<file path="src/rtl/codificador_entrada_pkg.sv">
// Shared definitions for the input encoder: bit positions of the one-hot
// Entrada word, the start code, pad-FSM state encodings and a clog2 helper.
package codificador_entrada_pkg;

    localparam int BIT_INICIO   = 0;
    localparam int BIT_ESTATICA = 1;
    localparam int BIT_BANDA1   = 2;
    localparam int BIT_BANDA2   = 3;
    localparam int BIT_BANDA3   = 4;
    localparam int BIT_BANDA4   = 5;
    localparam int BIT_BANDA5   = 6;

    localparam logic [6:0] CODIGO_INICIO = 7'b0000001;

    typedef enum logic [1:0] {
        ST_IDLE  = 2'd0,
        ST_BANDA = 2'd1,
        ST_GAP   = 2'd2
    } estado_t;

    // Bits needed to represent values 0..valor-1 (ceil(log2(valor))).
    function automatic int clog2(input int valor);
        int r;
        r = 0;
        for (int i = 0; i < 31; i++) begin
            if ((1 << i) < valor) begin
                r = i + 1;
            end
        end
        return r;
    endfunction

endpackage

</file>
<file path="src/rtl/codificador_entrada_antirrebote.sv">
// Two-flop synchronizer followed by a debouncer for one raw asynchronous input.
// Ports:
//   clk   system clock
//   reset asynchronous active-low reset
//   din   raw asynchronous input
//   dout  debounced level
//   sube  one-cycle pulse, high during the first cycle dout is 1 after a rise
module antirrebote
    import codificador_entrada_pkg::*;
#(
    parameter int DEB_CYCLES = 16
) (
    input  logic clk,
    input  logic reset,
    input  logic din,
    output logic dout,
    output logic sube
);

    localparam int CW = clog2(DEB_CYCLES + 1);
    localparam logic [CW-1:0] CNT_MAX = CW'(DEB_CYCLES - 1);

    logic          sinc1_q, sinc1_d;
    logic          sinc2_q, sinc2_d;
    logic [CW-1:0] cnt_q, cnt_d;
    logic          nivel_q, nivel_d;
    logic          sube_q, sube_d;

    always_comb begin
        sinc1_d = din;
        sinc2_d = sinc1_q;
        cnt_d   = '0;
        nivel_d = nivel_q;
        sube_d  = 1'b0;
        // The counter only runs while the synchronized value disagrees with
        // the debounced level; the DEB_CYCLES-th disagreeing sample flips it.
        if (sinc2_q != nivel_q) begin
            if (cnt_q == CNT_MAX) begin
                nivel_d = sinc2_q;
                sube_d  = sinc2_q;
            end else begin
                cnt_d = cnt_q + CW'(1);
            end
        end
    end

    always_ff @(posedge clk or negedge reset) begin
        if (!reset) begin
            sinc1_q <= 1'b0;
            sinc2_q <= 1'b0;
            cnt_q   <= '0;
            nivel_q <= 1'b0;
            sube_q  <= 1'b0;
        end else begin
            sinc1_q <= sinc1_d;
            sinc2_q <= sinc2_d;
            cnt_q   <= cnt_d;
            nivel_q <= nivel_d;
            sube_q  <= sube_d;
        end
    end

    assign dout = nivel_q;
    assign sube = sube_q;

endmodule

</file>
<file path="src/rtl/codificador_entrada.sv">
// Producer of the 7-bit one-hot Entrada command word: conditions the start
// button, static-band switch and five drum pads, then encodes them.
// Ports:
//   clk          system clock
//   reset        asynchronous active-low reset
//   start_btn    raw start button
//   estatica_btn raw static-band switch
//   pad[4:0]     raw drum pads, pad[0] = band 1 ... pad[4] = band 5
//   Entrada      registered one-hot command word (bit0 start, bit1 static, bits 2..6 pads)
//   banda_idx    registered latched pad, 0 = none, 1..5 = band
//   golpe        registered one-cycle pulse on the cycle a pad is latched
//
// state | meaning
// IDLE  | no pad latched; start pulse may be emitted, lowest high pad latched
// BANDA | pad k shown on Entrada for at least HOLD_CYCLES, until it releases
// GAP   | one cycle with all pad bits low before returning to IDLE
module codificador_entrada
    import codificador_entrada_pkg::*;
#(
    parameter int DEB_CYCLES  = 16,
    parameter int HOLD_CYCLES = 8
) (
    input  logic       clk,
    input  logic       reset,
    input  logic       start_btn,
    input  logic       estatica_btn,
    input  logic [4:0] pad,
    output logic [6:0] Entrada,
    output logic [2:0] banda_idx,
    output logic       golpe
);

    localparam int HW = clog2(HOLD_CYCLES + 1);
    localparam logic [HW-1:0] HOLD_MAX = HW'(HOLD_CYCLES - 1);

    logic [6:0] crudo;
    logic [6:0] nivel;
    logic [6:0] sube_w;
    logic       senal_unused;

    assign crudo = {pad, estatica_btn, start_btn};

    for (genvar i = 0; i < 7; i++) begin : g_antirrebote
        antirrebote #(
            .DEB_CYCLES(DEB_CYCLES)
        ) u_antirrebote (
            .clk  (clk),
            .reset(reset),
            .din  (crudo[i]),
            .dout (nivel[i]),
            .sube (sube_w[i])
        );
    end

    // Only the start edge and the other inputs' levels are consumed.
    assign senal_unused = ^{nivel[BIT_INICIO], sube_w[6:1]};

    estado_t       state_q, state_d;
    logic [2:0]    pad_k_q, pad_k_d;
    logic [HW-1:0] hold_q, hold_d;
    logic          start_pend_q, start_pend_d;
    logic [6:0]    entrada_q, entrada_d;
    logic [2:0]    banda_idx_q, banda_idx_d;
    logic          golpe_q, golpe_d;

    logic [4:0] pads_niv;
    logic [2:0] pad_sel;
    logic       pad_hit;
    logic       start_req;
    logic       emite_inicio;
    logic       estado_legal;

    assign pads_niv = nivel[BIT_BANDA5:BIT_BANDA1];

    always_comb begin
        state_d      = state_q;
        pad_k_d      = pad_k_q;
        hold_d       = hold_q;
        entrada_d    = '0;
        banda_idx_d  = 3'd0;
        golpe_d      = 1'b0;

        // Walk downwards so the lowest-index high pad wins.
        pad_sel = 3'd0;
        for (int i = 4; i >= 0; i--) begin
            if (pads_niv[i]) begin
                pad_sel = 3'(i);
            end
        end
        pad_hit = |pads_niv;

        estado_legal = (state_q == ST_IDLE) || (state_q == ST_BANDA) ||
                       (state_q == ST_GAP);

        // A start edge seen while a pulse is already pending merges into it.
        start_req    = start_pend_q | sube_w[BIT_INICIO];
        emite_inicio = start_req && (state_q == ST_IDLE) && !nivel[BIT_ESTATICA];
        start_pend_d = start_req && !emite_inicio;

        case (state_q)
            ST_IDLE: begin
                if (emite_inicio) begin
                    entrada_d = CODIGO_INICIO;
                end else if (pad_hit) begin
                    state_d = ST_BANDA;
                    pad_k_d = pad_sel;
                    hold_d  = '0;
                    golpe_d = 1'b1;
                end
            end
            ST_BANDA: begin
                if (hold_q == HOLD_MAX) begin
                    if (!pads_niv[pad_k_q]) begin
                        state_d = ST_GAP;
                    end
                end else begin
                    hold_d = hold_q + HW'(1);
                end
            end
            ST_GAP: begin
                state_d = ST_IDLE;
            end
            default: begin
                state_d = ST_IDLE;
            end
        endcase

        if (state_d == ST_BANDA) begin
            entrada_d[BIT_BANDA5:BIT_BANDA1] = 5'b00001 << pad_k_d;
            banda_idx_d = pad_k_d + 3'd1;
        end
        if (!emite_inicio && estado_legal) begin
            entrada_d[BIT_ESTATICA] = nivel[BIT_ESTATICA];
        end
    end

    always_ff @(posedge clk or negedge reset) begin
        if (!reset) begin
            state_q      <= ST_IDLE;
            pad_k_q      <= 3'd0;
            hold_q       <= '0;
            start_pend_q <= 1'b0;
            entrada_q    <= '0;
            banda_idx_q  <= 3'd0;
            golpe_q      <= 1'b0;
        end else begin
            state_q      <= state_d;
            pad_k_q      <= pad_k_d;
            hold_q       <= hold_d;
            start_pend_q <= start_pend_d;
            entrada_q    <= entrada_d;
            banda_idx_q  <= banda_idx_d;
            golpe_q      <= golpe_d;
        end
    end

    assign Entrada   = entrada_q;
    assign banda_idx = banda_idx_q;
    assign golpe     = golpe_q;

endmodule

</file>
<file path="config.mk">
export PLATFORM = asap7
export DESIGN_NAME = codificador_entrada
export DESIGN_NICKNAME = d
export VERILOG_FILES = /design/src/rtl/codificador_entrada_pkg.sv /design/src/rtl/codificador_entrada_antirrebote.sv /design/src/rtl/codificador_entrada.sv
export SDC_FILE = /design/constraint.sdc
export NUM_CORES = 1
export LEC_CHECK = 0
export BUFFER_PORTS_ARGS = -buffer_cell BUFx4_ASAP7_75t_R
export CAP_MARGIN = 20
export CORE_ASPECT_RATIO = 0.8
export CORE_MARGIN = 2
export CORE_UTILIZATION = 55
export CORNER = BC
export CTS_CLUSTER_SIZE = 16
export DETAILED_ROUTE_END_ITERATION = 12
export MAX_ROUTING_LAYER = M5
export PLACE_DENSITY = 0.78
export SETUP_SLACK_MARGIN = 50.0
export SLEW_MARGIN = 10
export SYNTH_ARGS = -nofsm -noshare
export SYNTH_HDL_FRONTEND = slang
export SYNTH_SLANG_ARGS = --single-unit
</file>
<file path="constraint.sdc">
# times in ps, capacitances in fF
create_clock -name clk -period 180 [get_ports clk]
set_input_delay 9 -clock clk [delete_from_list [all_inputs] [get_ports clk]]
set_output_delay 9 -clock clk [all_outputs]
set_load 1 [all_outputs]
</file>
Word level (Yosys, flattened, before mapping)
Cells that the tools add are included.
{ "totals": {"regBits": 78, "input_bits": 9, "out_inout_bits": 11, "word_cells": 131} }
{ "classes": {"n_addsub": 9, "magnitude_cmp": 1, "eq_ne": 21, "shift": 1, "n_mux": 43, "bitwise": 1, "n_reduce_logical": 19} }
{ "ops": {"columns": ["op", "n"], "rows": [
  ["5-bit two-way mux", 15],
  ["5-bit by 1-bit adder with 5-bit output (second input constant)", 7],
  ["5-bit by 4-bit == test with 1-bit output (second input constant)", 7],
  ["3-bit two-way mux", 9],
  ["2-bit AND reduction", 7],
  ["4-bit two-way mux", 3],
  ["1-bit two-way mux", 9],
  ["2-bit two-way mux", 4],
  ["4-bit one-hot mux with 2 select lines", 1],
  ["1-bit != test", 7],
  ["2-bit != test (second input constant)", 3],
  ["5-bit OR reduction", 1],
  ["1-bit by 3-bit << shifter with 5-bit output (first input constant)", 1],
  ["4-bit by 1-bit adder with 4-bit output (second input constant)", 1],
  ["2-bit by 1-bit == test with 1-bit output (second input constant)", 2],
  ["4-bit by 3-bit == test with 1-bit output (second input constant)", 1],
  ["1-bit logical AND", 4],
  ["3-bit by 4-bit less-than comparator with 1-bit output (second input constant)", 1],
  ["2-bit one-hot mux with 2 select lines", 1],
  ["4-bit AND reduction", 1],
  ["3-bit by 1-bit adder with 3-bit output (second input constant)", 1],
  ["1-bit binary-select mux with 3-bit select", 1],
  ["2-bit == test (second input constant)", 1],
  ["1-bit logical NOT", 2],
  ["4 further kinds", 5]
]} }

Depth between registers and ports, before layout
Gate-level depths: netlist of run 1.
{ "logic_depth": {"word_depth": 10, "depth_mapped": 7, "depth_no_buf": 6} }

Hierarchy
A second synthesis of run 1 with hierarchy kept.
{ "hier_totals": {"cells_unflattened": 337, "hier_area_um2": 54.865} }
{ "modules_own_cells": {"columns": ["mod", "n_inst", "cells_each", "area_per_inst_um2"], "rows": [
  ["antirrebote", 7, 30, 5.249],
  ["codificador_entrada", 1, 127, 18.123]
]} }

Worst setup path before layout of run 1
No wires, ideal clock.
{ "synth_path": {"path_type": "register to register", "startpoint": "register g_antirrebote[5].u_antirrebote.nivel_q", "endpoint": "register entrada_q[2], in the netlist Entrada[2]", "t_arrival_ps": 183.0, "slack_ps": -17.7, "stages_incl_launch_ff": 6, "n_path_buf": 0, "period_less_slack_ps": 197.7, "cell_sequence": "DFFASRHQNx1 -> AND4x2 -> AOI221x1 -> NAND3x1 -> AND2x4 -> AND3x2"} }
{ "synth_between": {"elab_chain_cells": 9, "elab_cells_between_ends": 18, "classes_between": "eq/ne: 1; shift: 1; mux: 15; reduce/logical: 1"} }
{ "synth_lines": {"columns": ["element", "line", "source"], "rows": [
  ["start, declared", "codificador_entrada_antirrebote.sv:26", "logic nivel_q, nivel_d;"],
  ["start signal, assigned", "codificador_entrada_antirrebote.sv:58", "nivel_q <= nivel_d;"],
  ["branches (longest 8 deep; another with 1-bit binary-select mux with 3-bit select)", null, null],
  ["5-bit two-way mux *", "codificador_entrada.sv:128", "if (state_d == ST_BANDA) begin"],
  ["net entrada_d[2]", "codificador_entrada.sv:62", "logic [6:0] entrada_q, entrada_d;"],
  ["end signal, assigned", "codificador_entrada.sv:151", "entrada_q <= entrada_d;"],
  ["end, declared", "codificador_entrada.sv:62", null]
]} }
Mark *: on every way through the listed nets, which the timed path passes. The select of a mux whose other input is x is not followed.
A chain may end at the register's enable or synchronous reset.

Worst setup path after layout of run 1
{ "layout_path": {"startpoint": "register g_antirrebote[5].u_antirrebote.nivel_q", "endpoint": "register banda_idx_q[2], in the netlist banda_idx[2]"} }
{ "layout_between": {"elab_chain_cells": 9, "elab_cells_between_ends": 18, "classes_between": "add/sub: 1; eq/ne: 1; mux: 15; reduce/logical: 1"} }
{ "layout_lines": {"columns": ["element", "line", "source"], "rows": [
  ["3-bit two-way mux (4 in series)", "codificador_entrada.sv:86", "if (pads_niv[i]) begin"],
  ["3-bit two-way mux", "codificador_entrada.sv:104", "end else if (pad_hit) begin"],
  ["3-bit two-way mux", "codificador_entrada.sv:102", "if (emite_inicio) begin"],
  ["3-bit two-way mux", "codificador_entrada.sv:100", "case (state_q)"],
  ["3-bit by 1-bit adder with 3-bit output", "codificador_entrada.sv:130", "banda_idx_d = pad_k_d + 3'd1;"],
  ["3-bit two-way mux *", "codificador_entrada.sv:128", null],
  ["net banda_idx_d[2]", "codificador_entrada.sv:63", "logic [2:0] banda_idx_q, banda_idx_d;"],
  ["end signal, assigned", "codificador_entrada.sv:152", "banda_idx_q <= banda_idx_d;"],
  ["end, declared", "codificador_entrada.sv:63", null]
]} }
Mark *: on every way through the listed nets, which the timed path passes. The rest lies on a longest branch. The select of a mux whose other input is x is not followed.

==> impl_metrics.ini, run 1 <==
[synthesis]
synth-simple-area-share_pct = 18.7
synthCells = 286
synth_xor_area_share_pct = 4.57
synth_comb_area_leader = simple AND/OR/NAND/NOR gates
synthDistinctLibCells = 31
synthAdderAreaFrac_pct = 0
syn_avg_cell_area_um2 = 0.172
synth_top_area_share_pct = 60.1
synth-seq-area-share_pct = 60.1
yosysTopAreaCell = DFFASRHQNx1
yosysWarnings = 1
synth_area_leaders = DFFASRHQNx1, XOR2x2, AND3x1, AND2x2, INVx1
ys_ff_latch = 78
synth_compound_area_share_pct = 11.7
synthesis.area_um2 = 49.2

[floorplanning]
die_height_um = 12.5
rows = 30
fp.coreArea_um2 = 84.9
die_area_um2 = 181
initial_core_util_pct = 57.9
io_pins = 20
die_w_um = 14.6

[worst_setup_path]
criticalPathCategory = register to register
crit_arrival_ps = 234
cp-end-kind = register
cp-start-kind = register
cp.required_ps = 225
worst_r2r_path_depth = 6
path_max_fanout = 4
timing.rr.end = banda_idx[2]
r2r_start = g_antirrebote[5].u_antirrebote.dout
r2r_slack_ps = -9

[cells_and_area]
nNetsFinal = 491
syn2layout_area_growth_pct = 32.7
design_area_um2 = 65.2
drive_gt1_share_pct = 42.3
n_antenna_cell = 0
final_util_pct = 76.9

[clock_tree]
h-tree-depth = 3
cts_made_buffers = 9
cts.clk_slew.worst_paths_ps = 32
clkSinkCount = 78
cts_tree = built
root_buffer = BUFx2
insertion_delay_ps = 49
cts_max_path_buffers = 2

[sta]
timing.final.crit_share_pct = 105
rsz0062_at_grt = yes
fin_crit_ps = 189
report.final.slew_viol_count = 0
max_freq_ghz = 5.29
timing.hold.ws_ps = -4.33
fin_skew_ps = 5.71
worstMarginPinSlew_ps = 124
fin_ws_ps = -8.94
setup_viol_count_final = 10
max_slew_margin_pct = 61.3
hold_viol_final = 3

[place]
io_buffers = 19
gp_congestion = 0.575
placed_cell_area_um2 = 57.2
dp_hpwl_um = 512

[pwr]
vdd_drop_max_uv = 8640
p_total_uw = 1240
pwr_density_cell_nw_per_um2 = 19000
p_leak_uw = 0.0353

[drt]
drt-wirelength-per-cell_um = 1.46
wl_m3_um = 414
dr_wl_m4_um = 61
dr.pass1.iters = 4
detail-route-antenna-nets = 0
vias_per_cell = 5.75
wl_m2_um = 303
dr.max_layer_used = M5
num_vias = 3145
drt-total-wl_um = 797
drt_iter0_drc = 75
drc = 0

[worst_hold_path]
min_path_type = primary input to async pin

[global_routing]
grt_usage_pct = 7.33
grt_pass1_wl_um = 1350
grt_max_degree = 58
grt_overflow_total = 0
grt_pass1_vias = 3022

[status]
status = finished with violations
violations = negative hold slack, negative setup slack

[flow_run]
cap_violations = 0
==> worst max-delay path by stage <==
stage | start | end | slack (ps)
after global routing | g_antirrebote[3].u_antirrebote.dout | banda_idx[2] | -14
after floorplan | g_antirrebote[2].u_antirrebote.dout | Entrada[2] | -12
after global placement | g_antirrebote[5].u_antirrebote.dout | Entrada[2] | 2
final | g_antirrebote[5].u_antirrebote.dout | banda_idx[2] | -9
after CTS | g_antirrebote[5].u_antirrebote.dout | Entrada[2] | -4
after detailed placement | g_antirrebote[4].u_antirrebote.dout | Entrada[2] | 0.6
==> final cells by class <==
| class | count | area [µm²] |
|---|---|---|
| fillers | 421 | 19.6 |
| tie cells | 78 | 3.41 |
| clock inverters | 7 | 0.598 |
| flip-flops and latches | 78 | 29.6 |
| inverters | 41 | 1.88 |
| well taps | 60 | 1.75 |
| clock buffers | 9 | 0.656 |
| multi-input cells | 162 | 17.5 |
| repair buffers | 112 | 9.83 |
==> critical path, stage by stage, from the launching register on <==
cell and delay (ps):
DFFASRHQNx1 47, AND4x2 29, AOI221x1 22, BUFx3 22
AO211x2 20, OA221x2 25, AO22x2 19
==> repair_timing <==
item | CTS | global route
hold buffers | 31 | 0
hold endpoints to repair | 85 | 0
pin swaps | 28 | 20
resized for setup | 4 | 6
setup buffers | 39 | 8
setup endpoints to repair | 37 | 47
==> cell usage after synthesis (all sizes together) <==
| library cell | count |
|---|---|
| OR5 | 1 |
| NAND2 | 12 |
| NAND3 | 1 |
| AO211 | 2 |
| TIEHI | 1 |
| OA211 | 5 |
| AOI211 | 1 |
| AO22 | 3 |
| AND3 | 25 |
| AOI221 | 2 |
| OAI21 | 11 |
| OA221 | 1 |
| AOI21 | 7 |
| AO21 | 4 |
| BUF | 4 |
| AND2 | 24 |
| OA21 | 10 |
| OR3 | 9 |
| INV | 41 |
| OR2 | 11 |
| XOR2 | 14 |
| NOR2 | 15 |
| AND4 | 4 |
| DFFASRHQN | 78 |
==> sequential cells by signal, indices dropped and copies added, names as in the netlist, 2 cells and up <==
name,flops
hold_q,4
g_antirrebote.u_antirrebote.sinc2_q,7
g_antirrebote.u_antirrebote.cnt_q,35
state_q,2
banda_idx,3
pad_k_q,3
Entrada,7
g_antirrebote.u_antirrebote.dout,7
g_antirrebote.u_antirrebote.sinc1_q,7
==> stage by stage <==
step / cells / setup slack (ps) / hold slack, ps / TNS (ps)
finish: 547 / -8.94 / -4.33 / -42.3
global route: 547 / -13.5 / 1.45 / -104
CTS: 539 / -4.02 / 0.0712 / -14.4
detailed placement: 453 / 0.631 / 15.3 / 0
global placement: 453 / 2.27 / 15.3 / 0
floorplan: 363 / -12.5 / -7.90 / -72.0
==> kinds of logic (layout without fill, tap and decap cells) <==
logic type                count (synthesis)  after routing
AOI/OAI and AO/OA                        46             46
and+or+nand+nor                         102            102
buffers and inverters                    45            169
DFF                                      78             78
xor gates and xnor gates                 14             14
other                                     1             78
==> cell usage in the layout (no fill, tap or decap), types with 3 or more instances in the layout <==
cell / n
OA21x2: 10
OR2x2: 11
BUFx6f: 3
INVx3: 3
DFFASRHQNx1: 78
AND2x4: 4
AOI21x1: 7
BUFx3: 59
XOR2x2: 14
AND3x1: 24
INVx1: 38
AND4x1: 3
OAI21x1: 11
NOR2x2: 3
OR3x1: 8
NAND2x1: 12
AO21x1: 4
TIEHIx1: 78
OA211x2: 5
NOR2x1: 12
BUFx4: 17
AND2x2: 20
INVx5: 3
BUFx2: 40
==> power breakdown <==
| part | internal, µW | total (µW) | switching, µW |
|---|---|---|---|
| clock | 94.3 | 341 | 247 |
| sequential | 487 | 516 | 29.5 |
| combinational | 209 | 385 | 176 |
| total | 790 | 1240 | 452 |
==> metal layers <==
| metal | global-route usage, % | vias to the layer above |
|---|---|---|
| M7 | - | - |
| M4 | 1.86 | 16 |
| M5 | 1.52 | 0 |
| M2 | 11.9 | 1750 |
| M6 | - | 0 |
| M3 | 12.0 | 141 |
| M1 | - | 1238 |
Power figures use the tool's default switching activity.
==> inputs of run 2 (changes only) <==
Settings changed: CORE_UTILIZATION 55 to 60, PLACE_DENSITY 0.78 to 0.8.
Clock period 180 ps to 195 ps, I/O delays scaled along.
==> impl_metrics.ini, run 2 (synthesized netlist as in run 1, its figures left out) <==
[status]
status = completed

[drt]
drt-total-wl_um = 788
drt-wirelength-per-cell_um = 1.48
detail-route-antenna-nets = 0
num_vias = 3229
vias_per_cell = 6.05
dr.pass1.iters = 3
drc = 0
drt_iter0_drc = 61

[worst_hold_path]
min_path_type = primary input to async pin

[sta]
timing.hold.ws_ps = 2.16
max_slew_margin_pct = 55.0
fin_crit_ps = 188
rsz0062_at_grt = yes
report.final.slew_viol_count = 0
finalSetupTns_ps = 0
hold_viol_final = 0
timing.final.crit_share_pct = 96.5
max_freq_ghz = 5.31
fin_ws_ps = 6.85
worstMarginPinSlew_ps = 144
fin_skew_ps = 4.37
setup_viol_count_final = 0

[pwr]
switchingPower_uw = 404
switching_share_pct = 35.9
p_int_uw = 721
p_seq_share_pct = 42.6
pwr_density_cell_nw_per_um2 = 17500
clkPwrFrac_pct = 27.1
combPwrFrac_pct = 30.3
vdd_drop_max_uv = 7190
p_leak_uw = 0.0340

[worst_setup_path]
worst_r2r_path_depth = 5
cp-end-kind = register
crit_arrival_ps = 223
cp-start-kind = register
cp.required_ps = 230
timing.rr.end = banda_idx[1]
criticalPathCategory = register to register
r2r_start = g_antirrebote[3].u_antirrebote.dout
r2r_slack_ps = 7
path_max_fanout = 4

[place]
io_buffers = 19
dp_hpwl_um = 512
gp_congestion = 0.629
dpl_worst_slack_ps = 10.7

[cells_and_area]
syn2layout_area_growth_pct = 30.8
n_antenna_cell = 0
largest_reg_flops = 35
max_flop_register = g_antirrebote.u_antirrebote.cnt_q
fillCellCount = 338
regArea_um2 = 29.6
final_util_pct = 81.8
drive_gt1_share_pct = 41.6
multi_input_area_um2 = 17.6
nNetsFinal = 480
final_cell_mix = DFFASRHQNx1, TIEHIx1, BUFx3

[global_routing]
grt_overflow_total = 0
grt_usage_pct = 7.68
grt_max_degree = 57
grt_pass1_wl_um = 1340
grt_pass1_vias = 2944

[clock_tree]
insertion_delay_ps = 48
root_buffer = BUFx2
cts_tree = built
cts.clk_slew.worst_paths_ps = 28
clkSinkCount = 78
h-tree-depth = 3
cts_max_path_buffers = 2
cts_made_buffers = 9

[floorplanning]
die_height_um = 12.1
die_w_um = 14.1
io_pins = 20
rows = 29
fp.coreArea_um2 = 78.6
initial_core_util_pct = 62.5
die_area_um2 = 171

[flow_run]
cap_violations = 0
run 2: power groups by stage:
stage	Sequential [µW]	Combinational [µW]	Clock (µW)
2_1_floorplan	499	214	0
3_3_place_gp	498	281	0
3_5_place_dp	499	284	0
4_1_cts	479	328	308
5_1_grt	482	356	329
6_report	479	341	305
run 2: cell type report:
| type | instances | share of cell area (%) |
|---|---|---|
| Sequential cell | 78 | 46.0 |
| Multi-Input combinational cell | 162 | 27.3 |
| Timing Repair Buffer | 101 | 13.9 |
| Tie cell | 78 | 5.30 |
| Inverter | 41 | 2.99 |
| Tap cell | 58 | 2.63 |
| Clock buffer | 11 | 1.25 |
| Clock inverter | 5 | 0.657 |
run 2: what timing repair did:
action,4_1_cts,5_1_grt
setup buffers,24,13
pin swaps,4,21
hold buffers,32,0
endpoints found under the hold margin,85,0
setup endpoints to repair,23,30
gates resized for setup,5,13
run 2: worst max path at each step:
stage                                        start           end  slack, ps  cells past startpoint
6_report       g_antirrebote[3].u_antirrebote.dout  banda_idx[1]          7                      5
5_1_grt        g_antirrebote[3].u_antirrebote.dout  banda_idx[1]          3                      5
3_5_place_dp   g_antirrebote[0].u_antirrebote.sube    Entrada[2]         11                      5
4_1_cts        g_antirrebote[5].u_antirrebote.dout    Entrada[2]          8                      5
2_1_floorplan  g_antirrebote[2].u_antirrebote.dout    Entrada[2]          3                      6
3_3_place_gp   g_antirrebote[0].u_antirrebote.sube    Entrada[2]         16                      5
run 2: through the flow:
stage	cell area, µm²	power (µW)	instances
floorplan	52.7	713	363
global placement	56.9	778	449
detailed placement	56.9	784	449
CTS	62.7	1110	521
global route	64.3	1170	534
finish	64.3	1120	534
run 2: layer usage:
metal  track usage (%)  wire length [µm]  vias up
M4                2.19                66       22
M7                   -                 0        -
M2                12.9               289     1827
M5                1.86                21        0
M3                11.9               411      164
M1                   -                 -     1216
M6                   -                 0        0
run 2: worst max-delay path, cell delays in order, from the launching register on:
cell,delay [ps]
DFFASRHQNx1,48
AND4x2,30
AOI221x1,27
NAND3x1,28
OA211x2,25
OA21x2,16
